==> src/rtl/reg_file_pkg.sv <==
// Shared constants and types for the scoreboarded register file.
package reg_file_pkg;

  localparam int XLEN_DEF  = 32;
  localparam int NREGS_DEF = 32;
  localparam int PW_DEF    = 2;
  localparam int AW_DEF    = $clog2(NREGS_DEF);
  localparam int ZERO_REG  = 0;

  typedef logic [AW_DEF-1:0]   reg_idx_t;
  typedef logic [XLEN_DEF-1:0] xlen_t;

endpackage

==> src/rtl/sb_counter.sv <==
// Saturating pending-write counter for one register.
// clr wins; inc and dec together leave the count unchanged.
module sb_counter #(
  parameter int PW = 2
) (
  input  logic          clk,
  input  logic          rst_n,
  input  logic          inc,
  input  logic          dec,
  input  logic          clr,
  output logic          nz,
  output logic [PW-1:0] count
);

  localparam logic [PW-1:0] CMAX = '1;

  always_ff @(posedge clk or negedge rst_n) begin
    if (!rst_n) begin
      count <= '0;
    end else if (clr) begin
      count <= '0;
    end else if (inc && !dec && count != CMAX) begin
      count <= count + PW'(1);
    end else if (dec && !inc && count != '0) begin
      count <= count - PW'(1);
    end
  end

  assign nz = (count != '0);

endmodule

==> src/rtl/reg_file_sb.sv <==
// Single-write, dual-read register file with per-register pending-write scoreboard.
// Define REG_FILE_BYPASS_EN to forward the same-cycle writeback onto RD/BUSY.
//
// Reservation handshake: a reservation transfers on a rising edge where
// RSV_VALID=1 and RSV_READY=1; RSV_READY depends only on RSV_A and the
// current counters, and while it is low the issue stage holds its request.
module reg_file_sb
  import reg_file_pkg::*;
#(
  parameter int XLEN  = XLEN_DEF,
  parameter int NREGS = NREGS_DEF,
  parameter int AW    = $clog2(NREGS),
  parameter int PW    = PW_DEF
) (
  input  logic            clk,
  input  logic            rst_n,
  input  logic [AW-1:0]   A1,
  input  logic [AW-1:0]   A2,
  output logic [XLEN-1:0] RD1,
  output logic [XLEN-1:0] RD2,
  output logic            BUSY1,
  output logic            BUSY2,
  input  logic            WE3,
  input  logic [AW-1:0]   A3,
  input  logic [XLEN-1:0] WD3,
  input  logic            RSV_VALID,
  input  logic [AW-1:0]   RSV_A,
  output logic            RSV_READY,
  input  logic            FLUSH
);

  localparam logic [PW-1:0] CMAX = '1;

  logic [XLEN-1:0] regs [NREGS];
  logic [PW-1:0]   cnt  [NREGS];
  logic            nz   [NREGS];
  logic            wr_en;
  logic            rsv_fire;

  assign wr_en     = WE3 && (A3 != AW'(ZERO_REG));
  assign RSV_READY = (RSV_A == AW'(ZERO_REG)) || (cnt[RSV_A] != CMAX);
  assign rsv_fire  = RSV_VALID && RSV_READY && (RSV_A != AW'(ZERO_REG));

  // Data array; a write to x0 is dropped, so regs[0] stays at its reset value.
  always_ff @(posedge clk or negedge rst_n) begin
    if (!rst_n) begin
      for (int i = 0; i < NREGS; i++) begin
        regs[i] <= '0;
      end
    end else if (wr_en) begin
      regs[A3] <= WD3;
    end
  end

  // x0 never has a pending write, so it gets no counter.
  assign cnt[0] = '0;
  assign nz[0]  = 1'b0;

  for (genvar i = 1; i < NREGS; i++) begin : g_cnt
    sb_counter #(.PW(PW)) u_cnt (
      .clk   (clk),
      .rst_n (rst_n),
      .inc   (rsv_fire && (RSV_A == AW'(i))),
      .dec   (wr_en && (A3 == AW'(i))),
      .clr   (FLUSH),
      .nz    (nz[i]),
      .count (cnt[i])
    );
  end

  logic [XLEN-1:0] rd1_reg;
  logic [XLEN-1:0] rd2_reg;

  assign rd1_reg = (A1 == AW'(ZERO_REG)) ? '0 : regs[A1];
  assign rd2_reg = (A2 == AW'(ZERO_REG)) ? '0 : regs[A2];

`ifdef REG_FILE_BYPASS_EN
  logic hit1;
  logic hit2;

  // A forwarded write also retires one pending entry, so BUSY reflects cnt-1.
  assign hit1  = wr_en && (A3 == A1);
  assign hit2  = wr_en && (A3 == A2);
  assign RD1   = hit1 ? WD3 : rd1_reg;
  assign RD2   = hit2 ? WD3 : rd2_reg;
  assign BUSY1 = hit1 ? (cnt[A1] > PW'(1)) : nz[A1];
  assign BUSY2 = hit2 ? (cnt[A2] > PW'(1)) : nz[A2];
`else
  assign RD1   = rd1_reg;
  assign RD2   = rd2_reg;
  assign BUSY1 = nz[A1];
  assign BUSY2 = nz[A2];
`endif

endmodule

==> config.mk <==
export PLATFORM = asap7
export DESIGN_NAME = reg_file_sb
export DESIGN_NICKNAME = d
export VERILOG_FILES = /design/src/rtl/reg_file_pkg.sv /design/src/rtl/sb_counter.sv /design/src/rtl/reg_file_sb.sv
export SDC_FILE = /design/constraint.sdc
export NUM_CORES = 2
export LEC_CHECK = 0
export ABC_AREA = 1
export BUFFER_PORTS_ARGS = -buffer_cell BUFx2_ASAP7_75t_R
export CORE_MARGIN = 2
export CORE_UTILIZATION = 57
export CORNER = BC
export DETAILED_ROUTE_END_ITERATION = 12
export PLACE_DENSITY = 0.87
export SLEW_MARGIN = 10
export SYNTH_ARGS = -nofsm -noshare
export SYNTH_HDL_FRONTEND = slang
export SYNTH_HIERARCHICAL = 1
export SYNTH_MINIMUM_KEEP_SIZE = 0
export SYNTH_SLANG_ARGS = --single-unit
==> constraint.sdc <==
# times in ps, capacitances in fF
create_clock -name clk -period 660 [get_ports clk]
set_input_delay 33 -clock clk [delete_from_list [all_inputs] [get_ports clk]]
set_output_delay 33 -clock clk [all_outputs]
set_load 0.5 [all_outputs]
* Yosys cells after proc, flatten, opt, wreduce, memory -nomap -nowiden
Index checks and enable logic that the tools add are counted.
** Word-level totals
- Bits in registers :: 1086
- Input port bits :: 57
- Output and inout port bits :: 67
- Word-level logic and storage cells :: 661
** Operators by class
- Add/sub/neg operators :: 62
- $lt $le $gt $ge :: 5
- Equal/unequal tests :: 94
- Muxes and demuxes :: 113
- Bitwise gates (word level) :: 4
- Reduce and logical (&&, ||, !) cells :: 320
** Operator list (number)
- bitwise mux 1024 bit :: 1
- binary-select mux 32 bit (select 5 bit) :: 2
- two-way mux 32 bit :: 7
- logical AND 1 bit :: 190
- two-way mux 2 bit :: 95
- demux 32 bit (select 5 bit) :: 1
- equality test 5 bit (second input constant) :: 32
- nonzero test 3 bit :: 31
- equality test 5 x 4 -> 1 bit (second input constant) :: 16
- inequality test 2 bit (second input constant) :: 32
- adder 2 x 1 -> 2 bit (second input constant) :: 31
- logical NOT 1 bit :: 62
- nonzero test 2 bit :: 31
- subtractor 2 x 1 -> 2 bit (second input constant) :: 31
- equality test 5 x 3 -> 1 bit (second input constant) :: 8
- >= comparator 6 bit (second input constant) :: 4
- inverter 5 -> 6 bit :: 4
- equality test 5 x 2 -> 1 bit (second input constant) :: 4
- logical NOT 5 bit :: 3
- binary-select mux 1 bit (select 5 bit) :: 2
- binary-select mux 2 bit (select 5 bit) :: 1
- equality test 5 x 1 -> 1 bit (second input constant) :: 2
- nonzero test 5 bit :: 2
- less-than comparator 6 x 1 -> 1 bit (second input constant) :: 1
- 2 further kinds :: 5

* Depth between registers and ports, before layout
- Depth in word-level cells :: 15
- Mapped depth :: 17

* Modules after synthesis
Netlist, hierarchy kept.
** Modules (own cells, without submodules)
- reg_file_sb :: instances 1, cells an instance 7230, area an instance 941.008 um^2, seq. area each 376.047 um^2
- sb_counter (g_cnt[10].u_cnt ...) :: instances 30, cells an instance 28, area an instance 3.135 um^2, seq. area each 0.758 um^2
- sb_counter (g_cnt[9].u_cnt) :: instances 1, cells an instance 26, area an instance 3.003 um^2, seq. area each 0.758 um^2

* Worst setup path after synthesis
Ideal clock, no wire load.
- Kind :: reg-to-reg
- Start point :: register g_cnt[6].u_cnt.count[0]
- End point :: register g_cnt[19].u_cnt.count[1]
- Setup time :: 14.9 ps
- Arrival time :: 262.7 ps
- Data required time :: 645.1 ps
- Path slack :: 382.4 ps
- Stages on the path, launching flop included :: 17
- Path buffers :: 1
- Cell sequence :: DFFASRHQNx1 > INVx1 > INVx1 > NOR2x1 > OAI21x1 > AOI21x1 > NOR2x1 > AOI21x1 > NOR2x1 > OAI21x1 > BUFx6f > NOR2x1 > NAND2x1 > OAI21x1 > NOR2x2 > NOR2x1 > NOR2x1
** Between the ends
- Cells in the longest elaborated chain, start to end :: 12
- Elaborated cells between the ends (all ways) :: 16
- Those cells by class :: eq/ne (1); mux (5); reduce/logical (10)
** Ends and longest elaborated chain
- start, declared :: RTL line sb_counter.sv:12 : output logic [PW-1:0] count
- start signal, assigned :: RTL line sb_counter.sv:23 : count <= count + PW'(1);
- start signal, assigned :: RTL line sb_counter.sv:25 : count <= count - PW'(1);
- binary-select mux 2 bit (select 5 bit) (*) :: RTL line reg_file_sb.sv:41 : assign RSV_READY = (RSV_A == AW'(ZERO_REG)) || (cnt[RSV_A] != CMAX);
- two-way mux 2 bit (implied by the code) (*) (2 in a row) :: RTL line reg_file_sb.sv:41
- inequality test 2 bit (*) :: RTL line reg_file_sb.sv:41
- logical OR 1 bit (*) :: RTL line reg_file_sb.sv:41
- logical AND 1 bit (*) (2 in a row) :: RTL line reg_file_sb.sv:42 : assign rsv_fire = RSV_VALID && RSV_READY && (RSV_A != AW'(ZERO_REG));
- logical AND 1 bit (*) :: RTL line reg_file_sb.sv:63 : .inc (rsv_fire && (RSV_A == AW'(i))),
- logical AND 1 bit or logical NOT 1 bit (tied branches) :: RTL line sb_counter.sv:22, sb_counter.sv:24
- logical AND 1 bit (on tied branches) :: RTL line sb_counter.sv:22, sb_counter.sv:24
- two-way mux 2 bit or logical AND 1 bit (tied branches) :: RTL line sb_counter.sv:22, sb_counter.sv:24
- two-way mux 2 bit or nonzero test 3 bit (tied branches)
- end signal, assigned :: RTL line sb_counter.sv:23
- end signal, assigned :: RTL line sb_counter.sv:25
- end, declared :: RTL line sb_counter.sv:12
Mark *: on every way between the ends. The rest lies on a longest branch, timed or not. The select of a mux whose other input is x is not followed.
A chain may end at the register's enable or synchronous reset.

* Final worst setup path
- Start point :: input A1[0]
- End point :: output RD1[3]
** Between the ends
- Cells in the longest elaborated chain, start to end :: 5
- Elaborated cells between the ends (all ways) :: 6
- Those cells by class :: mux (4); bitwise (1); reduce/logical (1)
** Ends and longest elaborated chain
- start, declared :: RTL line reg_file_sb.sv:17 : input logic [AW-1:0] A1,
- inverter 5 -> 6 bit (implied by the code) :: RTL line reg_file_sb.sv:74 : assign rd1_reg = (A1 == AW'(ZERO_REG)) ? '0 : regs[A1];
- binary-select mux 32 bit (select 5 bit) :: RTL line reg_file_sb.sv:74
- two-way mux 32 bit (implied by the code) (2 in a row) :: RTL line reg_file_sb.sv:74
- two-way mux 32 bit (*) :: RTL line reg_file_sb.sv:74
- end, declared :: RTL line reg_file_sb.sv:19 : output logic [XLEN-1:0] RD1,
Marks and branches as above.

==> summary.md <==
| Metric | Value |
|---|---|
| Die area | `roughly 0.0022 sq mm` |
| First-pass GRT wire length | `~45000 um` |
| RSZ-0062 raised after global routing | `false` |
| Die height | `46.67 um` |
| Synth-to-layout area growth | `5.685%` |
| Reg2reg start | `g_cnt[4].u_cnt/count[0]$_DFFE_PN0P_` |
| Worst-Skew Late Latency | `slightly below 90 ps` |
| Worst Setup Path Type | `in -> out` |
| Net count, final | `between 8000 and 9000` |
| Gr usage total | `0.1645` |
| Crit path DAT | `roughly 460 ps` |
| Total number of vias | `~83000` |
| Max Slew Vio Count | `0` |
| N_diodes | `0` |
| Mapped Cells | `8096` |
| Final Skew | `about 15 ps` |
| IO Port Bufs | `123` |
| Leading area contributor after synthesis | `DFFASRHQNx1` |
| Reg-to-reg endpoint | `g_cnt[7].u_cnt/count[1]$_DFFE_PN0P_` |
| Finish-stage setup viols | `0` |
| Top-area cell type share of the netlist area | `0.3849` |
| Tmin final | `around 500 ps` |
| Sequential element share of the synthesized area | `0.3849` |
| Post-route ant nets | `0` |
| Number of synthesis warnings | `63` |
| Cell Rows | `between 150 and 200` |
| Clk sinks | `1054` |
| Flops & latches, synth | `about 1100` |
| Hold_sp | `WD3[28]` |
| Mapped Area | `slightly above 0.001 sq mm` |
| Post-Syn Area per Cell | `0.1282 sq um` |
| Initial DRC count | `between 2000 and 3000` |
| Post-CTS Setup Inserts | `0` |
| Worst VDD drop | `around 5.2 mV` |
| IO Pins | `124` |
| Placement Cell Area | `around 0.0011 sq mm` |
| Hpwl dp | `17710 um` |
| H-Tree Level Count | `2` |
| Power Density | `7314 mW/mm^2` |
| CTS max path bufs | `3` |
| Pin count of the biggest net entering global routing | `118` |
| Max-cap violations | `0` |
| Grt ovf | `0` |
| DR pass1 iterations | `5` |
| Cell variety after synth | `34` |
| Leading cell type in the layout, fill and taps excluded | `AO21x1` |
| Status | `finished clean` |
| Hold slack | `between 10 and 15 ps` |
| Die W | `approximately 47 um` |
| DRC violations left | `0` |
| Vias in the first global route | `approximately 73000` |
| Commonest non-fill, non-tap cells in the layout | `1879 x AO21x1, 1083 x NOR2x1, 1054 x DFFASRHQNx1, 1054 x TIEHIx1, 923 x INVx1` |
| Hold EP | `regs[988]$_DFFE_PN0P_` |
| Filler cells | `8299` |
| Critical Path End Type | `output pin` |
| Top post-synthesis cells by area | `DFFASRHQNx1 38%, AO21x1 16%, NOR2x1 9.2%` |
| Hold Path Stages | `3` |
| Hold/Removal Path Class | `in -> reg` |
| Worst slew pin tran | `approximately 260 ps` |
| Fmax | `between 2000 and 2500 MHz` |
| Worst setup SP type | `input port` |
| Vias/cell | `9.006` |
| Final Cycle Share | `0.7395` |
| Post-DR wirelength/cell | `3.372 um` |
| Leakage | `roughly 500 nW` |
| Clock transition at the registers of the reported paths | `around 16 ps` |
| Critical path peak fanout | `73` |
| Reg2reg setup slack | `300 ps` |
| Worst R2R Path Depth | `16` |
| Initial Util | `0.5748` |
| Area of the core | `0.001806 sq mm` |
| GP Congestion | `about 0.60` |
| Final WL | `between 30000 and 40000 um` |
| CTS tree | `done` |
| Final count of hold timing violations | `0` |
| Rel. slew slack | `0.1912` |
| Num CTS Buffers | `55` |
| Design area | `about 0.0011 sq mm` |
| Setup TNS | `0 ps` |
| CTS Root Cell | `BUFx16f` |
| Share of cells above drive strength 1 | `0.1220` |
| Worst Path Required | `between 600 and 700 ps` |
==> flip-flops by register name, summed over array words and instances, names as in the netlist <==
register	count
regs	992
g_cnt.u_cnt/count	62
==> how the worst max path moves through the flow <==
| stage | from | endpoint | slack (ps) |
|---|---|---|---|
| 6_report | A1[0] | RD1[3] | 172 |
| 5_1_grt | A1[0] | RD1[3] | 185 |
| 2_1_floorplan | g_cnt[6].u_cnt/count[0]$_DFFE_PN0P_ | g_cnt[19].u_cnt/count[1]$_DFFE_PN0P_ | 382 |
| 3_5_place_dp | RSV_A[0] | g_cnt[1].u_cnt/count[1]$_DFFE_PN0P_ | 211 |
| 3_3_place_gp | RSV_A[0] | g_cnt[30].u_cnt/count[1]$_DFFE_PN0P_ | 218 |
| 4_1_cts | A1[1] | RD1[14] | 222 |
==> logic make-up (layout without fill, tap and decap cells) <==
logic type      after synthesis  count (layout)  share of synthesized area
compound gates             3325            3325                     0.3403
xor+xnor                     30              30                   0.004635
buf+inv                    1718            1380                    0.09710
flops                      1054            1054                     0.3849
other cells                  32            1054                   0.001348
simple gates               1937            1937                     0.1717
==> metal layers <==
metal,vias to the layer above,global-route usage,wire [um]
M4,1199,0.07969,7390
M2,43361,0.3494,7243
M7,-,0.00002541,0
M5,91,0.03486,1155
M6,0,0.0008407,73
M3,10570,0.3416,15060
M1,27391,-,-
==> layout make-up <==
cell class                 count  area [sq um]  share of cell area
clock buffer                  81         27.66             0.02521
multi-input combinational   5292         536.9              0.4894
sequential                  1054         399.6              0.3642
tap                          393         11.46             0.01045
tie                         1054         46.10             0.04202
timing repair buffer         313         28.85             0.02630
clock inverter                20         2.522            0.002299
inverter                     966         43.99             0.04010
==> synth_stat cells (all sizes together) <==
cell type  count
AO21        1879
NOR2        1150
DFFASRHQN   1054
INV          966
BUF          752
OA21         409
OAI21        385
AND3         342
NAND2        319
AOI21        219
AOI221       211
AO221        163
AND2          52
AOI211        47
NOR3          32
OR4           32
TIEHI         32
XNOR2         30
AOI22          7
AND4           5
AO22           4
NAND3          4
AO32           1
OR2            1
==> through the flow <==
stage | setup slack (ps) | utilization | cells | power [mW]
final | 172.0 | 0.6074 | 9173 | 8.024
after global routing | 184.5 | 0.6074 | 9173 | 8.170
after CTS | 221.5 | 0.6068 | 9169 | 7.937
after detailed placement | 210.9 | 0.5876 | 9009 | 5.786
after global placement | 218.1 | 0.5876 | 9009 | 5.734
after floorplan | 382.4 | - | 9118 | 5.423
==> power by group <==
group          total (mW)  internal, mW  switching [mW]
Sequential           3.31          2.83           0.477
Clock                2.20          1.27           0.921
Combinational        2.52          1.15            1.37
Total                8.02          5.26            2.77
==> worst max-delay path, stage by stage <==
cell	delay, ps
BUFx6f	15
INVx6	61
NOR2x2	73
BUFx3	50
AO221x1	41
OAI21x1	11
OAI21x1	11
NOR2x1	13
NOR2x1	17
BUFx2	18
==> timing repair <==
action,in CTS,in global routing
hold buffers,59,0
setup endpoints to repair,0,0
hold endpoints to repair,815,0
Note: power is estimated with default switching activity, not from simulation.
